--- src/rtl/lcplc_block_flagger.sv ---
// Tags a block-ordered, band-sequential sample stream with row/slice/block/image last flags.
// Geometry is latched on the first beat of each image; the output has a single register stage.
module lcplc_block_flagger #(
   parameter int unsigned DATA_WIDTH         = 16,
   parameter int unsigned MAX_SLICE_SIZE_LOG = 8,
   parameter int unsigned BAND_WIDTH         = 10,
   parameter int unsigned BLOCK_COUNT_WIDTH  = 16
) (
   input  logic                            clk,
   input  logic                            rst,
   input  logic [MAX_SLICE_SIZE_LOG/2:0]   cfg_block_w,
   input  logic [MAX_SLICE_SIZE_LOG/2:0]   cfg_block_h,
   input  logic [BAND_WIDTH-1:0]           cfg_bands,
   input  logic [BLOCK_COUNT_WIDTH-1:0]    cfg_blocks,
   input  logic                            input_valid,
   output logic                            input_ready,
   input  logic [DATA_WIDTH-1:0]           input_data,
   output logic                            output_valid,
   input  logic                            output_ready,
   output logic [DATA_WIDTH-1:0]           output_data,
   output logic                            output_last_r,
   output logic                            output_last_s,
   output logic                            output_last_b,
   output logic                            output_last_i,
   output logic                            busy
);

   localparam int unsigned DimW = MAX_SLICE_SIZE_LOG / 2 + 1;

   typedef enum logic [0:0] {StIdle, StRun} state_e;

   state_e                         state_q, state_d;
   logic [DimW-1:0]                w_q, w_d, h_q, h_d;
   logic [BAND_WIDTH-1:0]          bands_q, bands_d;
   logic [BLOCK_COUNT_WIDTH-1:0]   blocks_q, blocks_d;
   logic [DimW-1:0]                col_q, col_d, row_q, row_d;
   logic [BAND_WIDTH-1:0]          band_q, band_d;
   logic [BLOCK_COUNT_WIDTH-1:0]   blk_q, blk_d;
   logic                           out_valid_q, out_valid_d;
   logic [DATA_WIDTH-1:0]          out_data_q, out_data_d;
   logic [3:0]                     out_flags_q, out_flags_d;
   logic                           busy_q, busy_d;

   logic [DimW-1:0]                w_eff, h_eff, w_m1, h_m1;
   logic [BAND_WIDTH-1:0]          bands_eff, bands_m1;
   logic [BLOCK_COUNT_WIDTH-1:0]   blocks_eff, blocks_m1;
   logic                           last_r, last_s, last_b, last_i;
   logic                           accept;

   assign input_ready = !out_valid_q | output_ready;
   assign accept      = input_valid & input_ready;

   // The first beat of an image is flagged against the live cfg it is about to latch.
   always_comb begin
      if (state_q == StIdle) begin
         w_eff      = cfg_block_w;
         h_eff      = cfg_block_h;
         bands_eff  = cfg_bands;
         blocks_eff = cfg_blocks;
      end else begin
         w_eff      = w_q;
         h_eff      = h_q;
         bands_eff  = bands_q;
         blocks_eff = blocks_q;
      end
      w_m1      = (w_eff == '0) ? '0 : w_eff - DimW'(1);
      h_m1      = (h_eff == '0) ? '0 : h_eff - DimW'(1);
      bands_m1  = (bands_eff == '0) ? '0 : bands_eff - BAND_WIDTH'(1);
      blocks_m1 = (blocks_eff == '0) ? '0 : blocks_eff - BLOCK_COUNT_WIDTH'(1);
   end

   assign last_r = (col_q == w_m1);
   assign last_s = last_r & (row_q == h_m1);
   assign last_b = last_s & (band_q == bands_m1);
   assign last_i = last_b & (blk_q == blocks_m1);

   always_comb begin
      state_d     = state_q;
      w_d         = w_q;
      h_d         = h_q;
      bands_d     = bands_q;
      blocks_d    = blocks_q;
      col_d       = col_q;
      row_d       = row_q;
      band_d      = band_q;
      blk_d       = blk_q;
      out_valid_d = out_valid_q;
      out_data_d  = out_data_q;
      out_flags_d = out_flags_q;
      busy_d      = (state_q == StRun);

      if (accept) begin
         out_valid_d = 1'b1;
         out_data_d  = input_data;
         out_flags_d = {last_i, last_b, last_s, last_r};
         // A single-beat image still produces a one-cycle busy pulse.
         busy_d      = (state_q == StIdle) | !last_i;

         if (state_q == StIdle) begin
            w_d      = cfg_block_w;
            h_d      = cfg_block_h;
            bands_d  = cfg_bands;
            blocks_d = cfg_blocks;
         end

         if (last_i) begin
            state_d = StIdle;
            col_d   = '0;
            row_d   = '0;
            band_d  = '0;
            blk_d   = '0;
         end else begin
            state_d = StRun;
            if (last_r) begin
               col_d = '0;
               if (last_s) begin
                  row_d = '0;
                  if (last_b) begin
                     band_d = '0;
                     blk_d  = blk_q + BLOCK_COUNT_WIDTH'(1);
                  end else begin
                     band_d = band_q + BAND_WIDTH'(1);
                  end
               end else begin
                  row_d = row_q + DimW'(1);
               end
            end else begin
               col_d = col_q + DimW'(1);
            end
         end
      end else if (output_ready) begin
         out_valid_d = 1'b0;
      end
   end

   always_ff @(posedge clk or negedge rst) begin
      if (!rst) begin
         state_q     <= StIdle;
         w_q         <= '0;
         h_q         <= '0;
         bands_q     <= '0;
         blocks_q    <= '0;
         col_q       <= '0;
         row_q       <= '0;
         band_q      <= '0;
         blk_q       <= '0;
         out_valid_q <= 1'b0;
         out_data_q  <= '0;
         out_flags_q <= '0;
         busy_q      <= 1'b0;
      end else begin
         state_q     <= state_d;
         w_q         <= w_d;
         h_q         <= h_d;
         bands_q     <= bands_d;
         blocks_q    <= blocks_d;
         col_q       <= col_d;
         row_q       <= row_d;
         band_q      <= band_d;
         blk_q       <= blk_d;
         out_valid_q <= out_valid_d;
         out_data_q  <= out_data_d;
         out_flags_q <= out_flags_d;
         busy_q      <= busy_d;
      end
   end

   assign output_valid  = out_valid_q;
   assign output_data   = out_data_q;
   assign output_last_r = out_flags_q[0];
   assign output_last_s = out_flags_q[1];
   assign output_last_b = out_flags_q[2];
   assign output_last_i = out_flags_q[3];
   assign busy          = busy_q;

endmodule

--- config.mk ---
export PLATFORM = asap7
export DESIGN_NAME = lcplc_block_flagger
export DESIGN_NICKNAME = d
export VERILOG_FILES = /design/src/rtl/lcplc_block_flagger.sv
export SDC_FILE = /design/constraint.sdc
export NUM_CORES = 1
export LEC_CHECK = 0
export BUFFER_PORTS_ARGS = -buffer_cell BUFx2_ASAP7_75t_R
export CORE_MARGIN = 1
export CORE_UTILIZATION = 45
export CORNER = BC
export CTS_BUF_LIST = BUFx4_ASAP7_75t_R BUFx8_ASAP7_75t_R
export DETAILED_ROUTE_END_ITERATION = 7
export MAX_ROUTING_LAYER = M5
export PLACE_DENSITY = 0.65
export SLEW_MARGIN = 5
export SYNTH_ARGS = -nofsm -noshare
export SYNTH_HDL_FRONTEND = slang
export SYNTH_SLANG_ARGS = --single-unit
--- constraint.sdc ---
# times in ps, capacitances in fF
create_clock -name clk -period 430 [get_ports clk]
set_input_delay 0 -clock clk [delete_from_list [all_inputs] [get_ports clk]]
set_output_delay 0 -clock clk [all_outputs]
set_load 2 [all_outputs]
==> implementation parameters, run 1 <==
Parameter                              Value

Layout
  Number of inserted diodes    0
  Area Growth Syn to Fin    24.59%
  Layout fillers    1216
  Number of nets in the layout    1134
  Share of post-route cells with drive strength above 1    42.20%

Floorplan
  Initial core utilization    46.07%
  Die height    17.13 um
  Horizontal die dimension    17.13 um
  CORE AREA    223.7 um2
  Die Footprint    293.5 um2
  Number of placed I/O pins    79
  Rows    55

Timing
  Endpoints failing setup    0
  Crit path time final    404.4 ps
  Clock skew    4.437 ps
  Final clock period utilization by the worst path    94.05%
  RSZ-0062 raised after global routing    false
  Worst slew margin relative to its limit    45.69%
  Total count of max-transition violations in the final report    0
  Slack of the critical path    25.59 ps
  Worst slew pin tran    173.8 ps
  FMAX    2.473 GHz
  Sum of negative setup slack    0 ps
  Final hold violation count    0

Min path
  Class of the tightest hold or removal check    in -> reg

Global routing
  GRT M2 Usage    22.41%
  Total track usage    12.13%
  GR M3 Demand/Resource    18.89%
  Total congestion overflow    0
  Most utilized layer in the global route result    M2
  Number of global-route vias before repair    7523
  Pin count of the biggest net entering global routing    46
  Wire length of the first global-routing pass    3.620 mm
  Global Route M4 Usage    1.876%

Pwr
  Seq pwr share    35.3%
  Power density of the placed cells    9796 nW/um2
  Share of total power consumed by net switching    38.23%
  Highest ir drop seen on vdd    2.497 mV
  Pleak    75.17 nW
  Clock group share of total power    16.8%
  Part of the power in combinational logic    47.9%
  Cell-internal power    0.7769 mW
  Switching power of the nets    0.4809 mW

Detailed routing
  Drt initial violations    159
  Routed wire per std cell    1.901 um
  First-pass DRT Iterations    4
  Remaining number of nets flagged by the antenna check after routing    0
  Via count    8228
  Drt via density    6.897
  Number of design rule violations left after detail routing    0
  Total wire length after detailed routing    2.268 mm

Synthesis
  Dominant cell type by area after synthesis    DFFASRHQNx1_ASAP7_75t_R
  Yosys top cell area share    34.94%
  Sequential cell area fraction in the yosys report    34.94%
  Post-synth top flop    DFFASRHQNx1_ASAP7_75t_R
  Share of flip-flops with an asynchronous set or reset after synthesis    100.0%
  Synth unique cells    42
  Number of warnings reported in the yosys synthesis log    1
  FF+latch count, synth    95
  Netlist area before placement    103.1 um2
  Mean instance size in the synthesized netlist    0.1365 um2
  Number of instances in the synthesized netlist    755
  Synth top area cells    DFFASRHQNx1_ASAP7_75t_R 35%, NAND2x1_ASAP7_75t_R 6.4%, XNOR2x2_ASAP7_75t_R 6.2%

Clock tree
  H-tree depth reported by CTS    3
  Clock tree from TritonCTS    done
  Number of sinks handled by clock tree synthesis    95
  Clk slew on worst S/H paths    26 ps
  Inserted Clock Buffers    9
  Later-pin clock latency in the skew report    52 ps
  Clock root cell    BUFx4_ASAP7_75t_R
  Count of cells resized by post-cts repair    0
  Buffers from clock root to sink, at most    2

Critical path
  Delay of the slowest critical-path stage    49 ps
  Number of buffer and inverter instances along the worst setup path    4
  Largest fanout on the critical path    19
  Worst Setup Start Kind    flip-flop
  Kind of critical path    reg -> reg
  Data arrival, critical path    454 ps
  Largest delay share family, worst path    simple AND/OR/NAND/NOR gates
  Required time of the worst setup path    480 ps
  CP Capture Type    flip-flop
  Critical-path top delay cell    DFFASRHQNx1_ASAP7_75t_R
  Crit path cell chain    BUFx3 > BUFx3 > NAND2x1 > BUFx2 > OA21x2 > OA21x2 > AOI211x1 > OA33x2 > OR4x1 > OR2x2 > OR3x1 > OR5x1 > BUFx3 > OA21x2

Placed design
  Half-perimeter wire length after detailed placement    1.526 mm
  Number of buffer cells added on primary ports    78
  Post-Place Worst Slack    35.00 ps
  Global placer's final weighted congestion    0.6075

Run
  Max-capacitance violation count    0

Run status
  Status    finished clean
## sequential cells by signal, summed over array words and instances (netlist names)
| name | cells |
|---|---|
| row_q | 5 |
| output_valid | 1 |
| bands_q | 10 |
| band_q | 10 |
| state_q | 1 |
| blk_q | 16 |
| w_q | 5 |
| busy | 1 |
| output_data | 16 |
| blocks_q | 16 |
| h_q | 5 |
| col_q | 5 |
| out_flags_q | 4 |
## power by group through the flow
| stage | Combinational, mW | Clock, mW | Sequential (mW) |
|---|---|---|---|
| global route | 0.628 | 0.223 | 0.449 |
| global placement | 0.553 | 0 | 0.453 |
| finish | 0.603 | 0.211 | 0.444 |
| CTS | 0.599 | 0.213 | 0.444 |
| detailed placement | 0.555 | 0 | 0.452 |
| floorplan | 0.498 | 0 | 0.440 |
## placed cells by master, fill, tap and decap left out, types with 23 or more instances in the layout
| cell | instances |
|---|---|
| AO21x1_ASAP7_75t_R | 66 |
| OR4x1_ASAP7_75t_R | 23 |
| OR3x1_ASAP7_75t_R | 36 |
| AND2x2_ASAP7_75t_R | 34 |
| INVx1_ASAP7_75t_R | 45 |
| NAND2x1_ASAP7_75t_R | 74 |
| BUFx2_ASAP7_75t_R | 248 |
| TIEHIx1_ASAP7_75t_R | 95 |
| DFFASRHQNx1_ASAP7_75t_R | 95 |
| XNOR2x2_ASAP7_75t_R | 40 |
| OA21x2_ASAP7_75t_R | 52 |
| AND3x1_ASAP7_75t_R | 45 |
| NOR2x1_ASAP7_75t_R | 42 |
| OAI21x1_ASAP7_75t_R | 30 |
## stage by stage
step                      util (%)  area (um2)  std cells  hold WS (ps)  power (mW)
after floorplan                  -       107.2        849        -16.90      0.9378
after global placement       50.71       113.4       1007         17.16       1.006
after detailed placement     50.71       113.4       1007         17.09       1.007
after CTS                    57.33       128.3       1191        0.4167       1.256
after global routing         57.39       128.4       1193        0.4627       1.300
final                        57.39       128.4       1193         2.741       1.258
## metal layers
layer  up-vias  wire length [um]
M4          56               192
M5           0                52
M1        3197                 -
M7           -                 0
M2        4529               899
M3         446              1123
M6           0                 0
## Yosys cell counts, types with 23 or more instances
| library cell | instances |
|---|---|
| AND2x2_ASAP7_75t_R | 34 |
| AND3x1_ASAP7_75t_R | 45 |
| AO21x1_ASAP7_75t_R | 66 |
| BUFx2_ASAP7_75t_R | 32 |
| DFFASRHQNx1_ASAP7_75t_R | 95 |
| INVx1_ASAP7_75t_R | 45 |
| NAND2x1_ASAP7_75t_R | 75 |
| NOR2x1_ASAP7_75t_R | 42 |
| OA21x2_ASAP7_75t_R | 52 |
| OAI21x1_ASAP7_75t_R | 30 |
| OR3x1_ASAP7_75t_R | 36 |
| OR4x1_ASAP7_75t_R | 23 |
| XNOR2x2_ASAP7_75t_R | 40 |
## final cells by class
cell class	instances	area (um2)	share of cell area, %
Tap cell	110	3.208	2.498
Sequential cell	95	36.01	28.05
Multi-Input combinational cell	571	61.13	47.61
Inverter	46	2.027	1.578
Clock buffer	9	0.9185	0.7153
Clock inverter	7	1.648	1.283
Timing Repair Buffer	260	19.30	15.03
Tie cell	95	4.155	3.236
## timing repair
item,in CTS,in global routing
hold buffers,168,2
setup buffers,0,0
hold endpoints to repair,105,3
endpoints found under the setup margin,0,0
## cells by family (layout without fill, tap and decap cells)
family / Yosys count / after routing / synth area share [%]
flops: 95 / 95 / 34.94
xor+xnor: 56 / 56 / 8.742
simple gates: 316 / 316 / 29.31
compound gates: 199 / 199 / 21.21
buf+inv: 88 / 322 / 5.758
other cells: 1 / 95 / 0.04244
## worst paths after layout
kind	from	end	slack, ps	cells past startpoint
min	input_data[10]	output_data[10]	3	6
max	state_q	busy	26	14
max reg2reg	state_q	busy	26	14
min in group asynchronous	rst	blk_q[7]	8	6
min reg2reg	out_flags_q[3]	out_flags_q[3]	39	1
max in group asynchronous	rst	h_q[0]	380	6
## tightest hold or removal path, cell delays in order
cell and delay, ps:
BUFx2_ASAP7_75t_R 10, BUFx2_ASAP7_75t_R 12, BUFx2_ASAP7_75t_R 12, AND3x1_ASAP7_75t_R 10, BUFx2_ASAP7_75t_R 12, AO21x1_ASAP7_75t_R 13
No activity file was read; power rests on OpenSTA's default activity.
==> run 2: changes to the inputs <==
Settings changed: ABC_AREA set to 1, CTS_BUF_LIST BUFx4_ASAP7_75t_R BUFx8_ASAP7_75t_R to BUFx8_ASAP7_75t_R, PLACE_DENSITY 0.65 to unset.
==> implementation parameters, run 2 <==
Parameter                              Value

Synthesis
  Mean instance size in the synthesized netlist    0.1275 um2
  Dominant cell type by area after synthesis    DFFASRHQNx1_ASAP7_75t_R
  Yosys top cell area share    30.11%
  Post-synth top flop    DFFASRHQNx1_ASAP7_75t_R
  Synth unique cells    29
  Synth top area cells    DFFASRHQNx1_ASAP7_75t_R 30%, NOR2x1_ASAP7_75t_R 14%, NAND2x1_ASAP7_75t_R 9.4%
  FF+latch count, synth    95
  Top-count cell post-synth    NOR2x1_ASAP7_75t_R
  Netlist area before placement    119.6 um2
  Ranking of synthesized cells by instance count    185 x NOR2x1_ASAP7_75t_R, 129 x NAND2x1_ASAP7_75t_R, 103 x INVx1_ASAP7_75t_R
  Number of instances in the synthesized netlist    938
  Sequential cell area fraction in the yosys report    30.11%
  Number of warnings reported in the yosys synthesis log    1
  Share of flip-flops with an asynchronous set or reset after synthesis    100.0%

Timing
  Total count of max-transition violations in the final report    0
  Crit path time final    410.5 ps
  Clock skew    3.956 ps
  FMAX    2.436 GHz
  Worst slew margin relative to its limit    30.59%
  Final hold violation count    2
  RSZ-0062 raised after global routing    false
  Worst slew pin tran    222.1 ps
  Sum of negative setup slack    0 ps
  Final clock period utilization by the worst path    95.47%
  Final worst hold slack    -1.839 ps
  Endpoints failing setup    0
  Slack of the critical path    19.49 ps

Clock tree
  Clock tree from TritonCTS    done
  H-tree depth reported by CTS    3
  Post-CTS repair timing setup buffer count    0
  Buffers from clock root to sink, at most    2
  Count of cells resized by post-cts repair    0
  Inserted Clock Buffers    9
  Count of hold-fix buffers inserted at cts    99
  Clk slew on worst S/H paths    17 ps
  Number of sinks handled by clock tree synthesis    95
  Clock root cell    BUFx8_ASAP7_75t_R
  Later-pin clock latency in the skew report    44 ps

Layout
  Layout fillers    1508
  Number of nets in the layout    1253
  Area Growth Syn to Fin    17.53%
  Area of the multi-input gates    74.82 um2
  Post-route design area    140.6 um2
  Register cell area after layout    36.01 um2
  Most common library cell in the layout ignoring fill and taps    NOR2x1_ASAP7_75t_R
  Highest-count cells in the layout ignoring fill and taps    185 x NOR2x1_ASAP7_75t_R, 177 x BUFx2_ASAP7_75t_R, 129 x NAND2x1_ASAP7_75t_R
  Number of inserted diodes    0
  Share of post-route cells with drive strength above 1    27.95%

Pwr
  Switching power of the nets    0.8510 mW
  Power density of the placed cells    12540 nW/um2
  Part of the power in combinational logic    63.2%
  Share of total power consumed by net switching    48.28%
  Cell-internal power    0.9115 mW
  Clock group share of total power    14.6%
  Seq pwr share    22.1%
  Highest ir drop seen on vdd    4.877 mV
  Power Total    1.763 mW
  Pleak    78.86 nW

Floorplan
  Initial core utilization    45.42%
  Rows    60
  Die Footprint    334.9 um2
  Horizontal die dimension    18.30 um
  CORE AREA    263.3 um2
  Die height    18.30 um
  Number of placed I/O pins    79

Detailed routing
  Via count    8289
  Total wire length after detailed routing    2.250 mm
  Drt initial violations    161
  Drt via density    6.270
  Number of design rule violations left after detail routing    0
  Routed wire per std cell    1.702 um
  Remaining number of nets flagged by the antenna check after routing    0
  First-pass DRT Iterations    4

Placed design
  Placement Cell Area    130.1 um2
  Number of buffer cells added on primary ports    78
  Post-Place Worst Slack    32.72 ps
  Half-perimeter wire length after detailed placement    1.726 mm
  Global placer's final weighted congestion    0.6006

Global routing
  Pin count of the biggest net entering global routing    58
  Number of global-route vias before repair    7822
  Wire length of the first global-routing pass    3.726 mm
  Total congestion overflow    0
  Total track usage    10.86%

Critical path
  Required time of the worst setup path    461 ps
  Data arrival, critical path    441 ps
  Largest fanout on the critical path    35
  Worst Setup Start Kind    flip-flop
  Kind of critical path    reg -> reg
  CP Capture Type    flip-flop

Run
  Max-capacitance violation count    0

Min path
  Class of the tightest hold or removal check    in -> async

Run status
  Failing checks    negative hold slack
  Status    finished with violations
## run 2: cell types whose count changed after synthesis, moves of 18 or more
cell                 previous run  this run
XNOR2x2_ASAP7_75t_R            40         3
NAND2x1_ASAP7_75t_R            75       129
NOR2x2_ASAP7_75t_R              0        28
OR3x1_ASAP7_75t_R              36         0
NOR2x1_ASAP7_75t_R             42       185
OAI21x1_ASAP7_75t_R            30        77
NAND3x1_ASAP7_75t_R             4        22
OA21x2_ASAP7_75t_R             52        16
INVx1_ASAP7_75t_R              45       103
OR4x1_ASAP7_75t_R              23         0
XOR2x2_ASAP7_75t_R             14        47
AOI21x1_ASAP7_75t_R             8        47
## run 2: area by class of cell
class,count,area share (%)
clock buffer,9,1.120
clock inverter,7,1.172
inverter,105,3.288
multi-input combinational,703,53.24
sequential,95,25.62
tap,120,2.490
tie,95,2.956
timing repair buffer,188,10.11
## run 2: routing by layer
layer  vias up  global-route usage [%]  wire length (um)
M1        3381                       -                 -
M2        4594                   19.49               926
M3         250                   17.53              1172
M4          64                   1.061                81
M5           0                   2.418                70
M6           0                       -                 0
M7           -                       -                 0
## run 2: logic make-up (layout without fill, tap and decap cells)
| family | Yosys count | in the layout | synth area share, % |
|---|---|---|---|
| xor gates and xnor gates | 50 | 50 | 6.706 |
| and+or+nand+nor | 444 | 444 | 37.14 |
| other | 1 | 95 | 0.03658 |
| buffers and inverters | 139 | 309 | 7.279 |
| AOI/OAI and AO/OA | 209 | 209 | 18.73 |
| DFF | 95 | 95 | 30.11 |
## run 2: power by group through the flow
stage | clock network [mW] | registers [mW] | logic (mW)
2_1_floorplan | 0 | 0.391 | 0.993
3_3_place_gp | 0 | 0.397 | 1.10
3_5_place_dp | 0 | 0.397 | 1.10
4_1_cts | 0.264 | 0.390 | 1.12
5_1_grt | 0.273 | 0.393 | 1.17
6_report | 0.258 | 0.390 | 1.11
## run 2: path summary, 6_finish.rpt
check / to / start / cells after the start / slack [ps]
max: band_q[2] / state_q / 16 / 19
min: blocks_q[4] / rst / 2 / -2
max reg2reg: band_q[2] / state_q / 16 / 19
min reg2reg: out_flags_q[3] / out_flags_q[3] / 1 / 41
max in group asynchronous: band_q[3] / rst / 3 / 334
min in group clk: blocks_q[2] / cfg_blocks[2] / 5 / 2
## run 2: per-stage QoR
stage                     cells  util (%)
after detailed placement   1207     49.41
after global routing       1322     53.38
after CTS                  1322     53.38
final                      1322     53.38
after floorplan            1032         -
after global placement     1207     49.41
## run 2: critical path, stage by stage, from the launching register on
cell                     delay, ps
DFFASRHQNx1_ASAP7_75t_R         49
BUFx6f_ASAP7_75t_R              22
BUFx6f_ASAP7_75t_R              24
NAND2x1_ASAP7_75t_R             29
INVx1_ASAP7_75t_R               15
NOR2x2_ASAP7_75t_R              16
NAND3x1_ASAP7_75t_R             18
NAND2x1_ASAP7_75t_R             15
OAI21x1_ASAP7_75t_R             13
XOR2x2_ASAP7_75t_R              27
NOR2x1_ASAP7_75t_R              10
NAND3x1_ASAP7_75t_R             22
NOR2x1_ASAP7_75t_R              21
NAND3x2_ASAP7_75t_R             32
INVx1_ASAP7_75t_R               30
AO21x1_ASAP7_75t_R              23
NOR2x1_ASAP7_75t_R               7
==> run 3: changes to the inputs <==
Settings changed: PLACE_DENSITY set to 0.68, REMOVE_ABC_BUFFERS set to 1.
==> implementation parameters, run 3 (synthesized netlist as in run 2, its figures left out) <==
Parameter                              Value

Run status
  Status    finished with violations
  Failing checks    negative hold slack, negative setup slack

Layout
  Layout fillers    1366
  Share of post-route cells with drive strength above 1    29.36%
  Number of nets in the layout    1267
  Most common library cell in the layout ignoring fill and taps    NOR2x1_ASAP7_75t_R
  Register cell area after layout    36.01 um2
  Area Growth Syn to Fin    18.25%
  Number of inserted diodes    0
  Area of the multi-input gates    75.44 um2
  Highest-count cells in the layout ignoring fill and taps    185 x NOR2x1_ASAP7_75t_R, 182 x BUFx2_ASAP7_75t_R, 121 x NAND2x1_ASAP7_75t_R

Clock tree
  Clk slew on worst S/H paths    16 ps
  Buffers from clock root to sink, at most    2
  Clock root cell    BUFx8_ASAP7_75t_R
  Later-pin clock latency in the skew report    44 ps
  H-tree depth reported by CTS    3
  Number of sinks handled by clock tree synthesis    95
  Clock tree from TritonCTS    done
  Inserted Clock Buffers    9

Critical path
  Largest fanout on the critical path    78
  Data arrival, critical path    493 ps
  CP Capture Type    flip-flop
  Worst Setup Start Kind    flip-flop
  Required time of the worst setup path    458 ps
  Kind of critical path    reg -> reg

Timing
  FMAX    2.152 GHz
  Worst slew margin relative to its limit    24.49%
  Worst slew pin tran    241.6 ps
  Crit path time final    464.7 ps
  Slack of the critical path    -34.72 ps
  Final worst hold slack    -3.098 ps
  Final hold violation count    4
  Sum of negative setup slack    -543.6 ps
  Endpoints failing setup    19
  Total count of max-transition violations in the final report    0
  Final clock period utilization by the worst path    108.1%
  Clock skew    4.800 ps

Pwr
  Power density of the placed cells    12370 nW/um2
  Highest ir drop seen on vdd    4.858 mV
  Pleak    80.78 nW

Detailed routing
  Via count    8345
  Remaining number of nets flagged by the antenna check after routing    0
  Routed wire per std cell    1.618 um
  Number of design rule violations left after detail routing    0
  Drt initial violations    106
  First-pass DRT Iterations    4
  Drt via density    6.246
  Total wire length after detailed routing    2.162 mm

Run
  Max-capacitance violation count    0

Floorplan
  Initial core utilization    45.42%
  Horizontal die dimension    18.30 um
  Die Footprint    334.9 um2
  Die height    18.30 um
  CORE AREA    263.3 um2
  Number of placed I/O pins    79
  Rows    60

Global routing
  Wire length of the first global-routing pass    3.602 mm
  Total congestion overflow    0
  Number of global-route vias before repair    7820
  Total track usage    10.35%
  Pin count of the biggest net entering global routing    96

Placed design
  Global placer's final weighted congestion    0.6155
  Post-Place Worst Slack    27.04 ps
  Number of buffer cells added on primary ports    78
  Half-perimeter wire length after detailed placement    1.586 mm

Min path
  Class of the tightest hold or removal check    in -> async
[run 3: cell count changes in the layout (fill, tap and decap cells not counted), moves of 2 or more]
cell,change
BUFx6f_ASAP7_75t_R,-2
INVx4_ASAP7_75t_R,+2
NAND2x2_ASAP7_75t_R,+8
NAND2x1_ASAP7_75t_R,-8
BUFx2_ASAP7_75t_R,+5
CKINVDCx6p67_ASAP7_75t_R,-3
BUFx3_ASAP7_75t_R,+9
[run 3: final timing paths]
check                                from        endpoint  slack (ps)  cells after the start
max reg2reg                       state_q        blk_q[6]         -35                     17
min in group clk           cfg_block_h[2]          h_q[2]         0.9                      5
max                               state_q        blk_q[6]         -35                     17
max in group asynchronous             rst      bands_q[2]         374                      4
min                                   rst    blocks_q[13]          -3                      4
min reg2reg                out_flags_q[3]  out_flags_q[3]          39                      1
[run 3: through the flow]
step                      utilization [%]  std cells  cell area (um2)  power, mW
after floorplan                         -        998            119.6      1.389
after CTS                           53.03       1322            139.6      1.746
after global placement              49.41       1205            130.1      1.482
final                               53.70       1336            141.4      1.749
after global routing                53.70       1336            141.4      1.815
after detailed placement            49.41       1205            130.1      1.486
[run 3: metal layers]
metal	GRT usage (%)	routed length, um	vias to the layer above
M3	16.53	1105	296
M4	1.187	98	77
M5	2.251	71	0
M6	-	0	0
M7	-	0	-
M2	18.66	886	4562
M1	-	-	3410
[run 3: power breakdown]
| group | total (mW) | leakage [nW] | internal (mW) | switching (mW) |
|---|---|---|---|---|
| sequential | 0.390 | 10.8 | 0.334 | 0.0563 |
| clock | 0.237 | 1.81 | 0.105 | 0.132 |
| combinational | 1.12 | 68.2 | 0.473 | 0.649 |
| total | 1.75 | 80.8 | 0.912 | 0.837 |
[run 3: final cells by class]
cell class              count  share of cell area (%)
inverters                 105                   3.268
well taps                 120                   2.474
flip-flops and latches     95                   25.47
clock buffers               9                   1.114
tie cells                  95                   2.938
multi-input cells         704                   53.35
clock inverters             7                  0.4227
repair buffers            201                   10.97
[run 3: critical path, stage by stage, from the launching register on]
cell                     delay [ps]
DFFASRHQNx1_ASAP7_75t_R          52
BUFx24_ASAP7_75t_R               28
NAND2x1_ASAP7_75t_R              45
OAI21x1_ASAP7_75t_R              24
NOR2x2_ASAP7_75t_R               26
NAND2x2_ASAP7_75t_R              15
NOR2x2_ASAP7_75t_R               18
NAND2x2_ASAP7_75t_R              15
NOR2x2_ASAP7_75t_R               18
NOR2x1_ASAP7_75t_R               12
XOR2x2_ASAP7_75t_R               31
NOR2x2_ASAP7_75t_R               11
NAND2x2_ASAP7_75t_R              11
NOR2x2_ASAP7_75t_R               10
NAND2x2_ASAP7_75t_R              15
BUFx6f_ASAP7_75t_R               18
AOI21x1_ASAP7_75t_R              11
NOR2x2_ASAP7_75t_R                8
[run 3: repair_timing]
action                                 in CTS  in global routing
setup buffers                               0                 10
hold buffers                              101                  3
endpoints found under the hold margin     142                  3
gates resized for setup                     0                  9
setup endpoints to repair                   0                 19
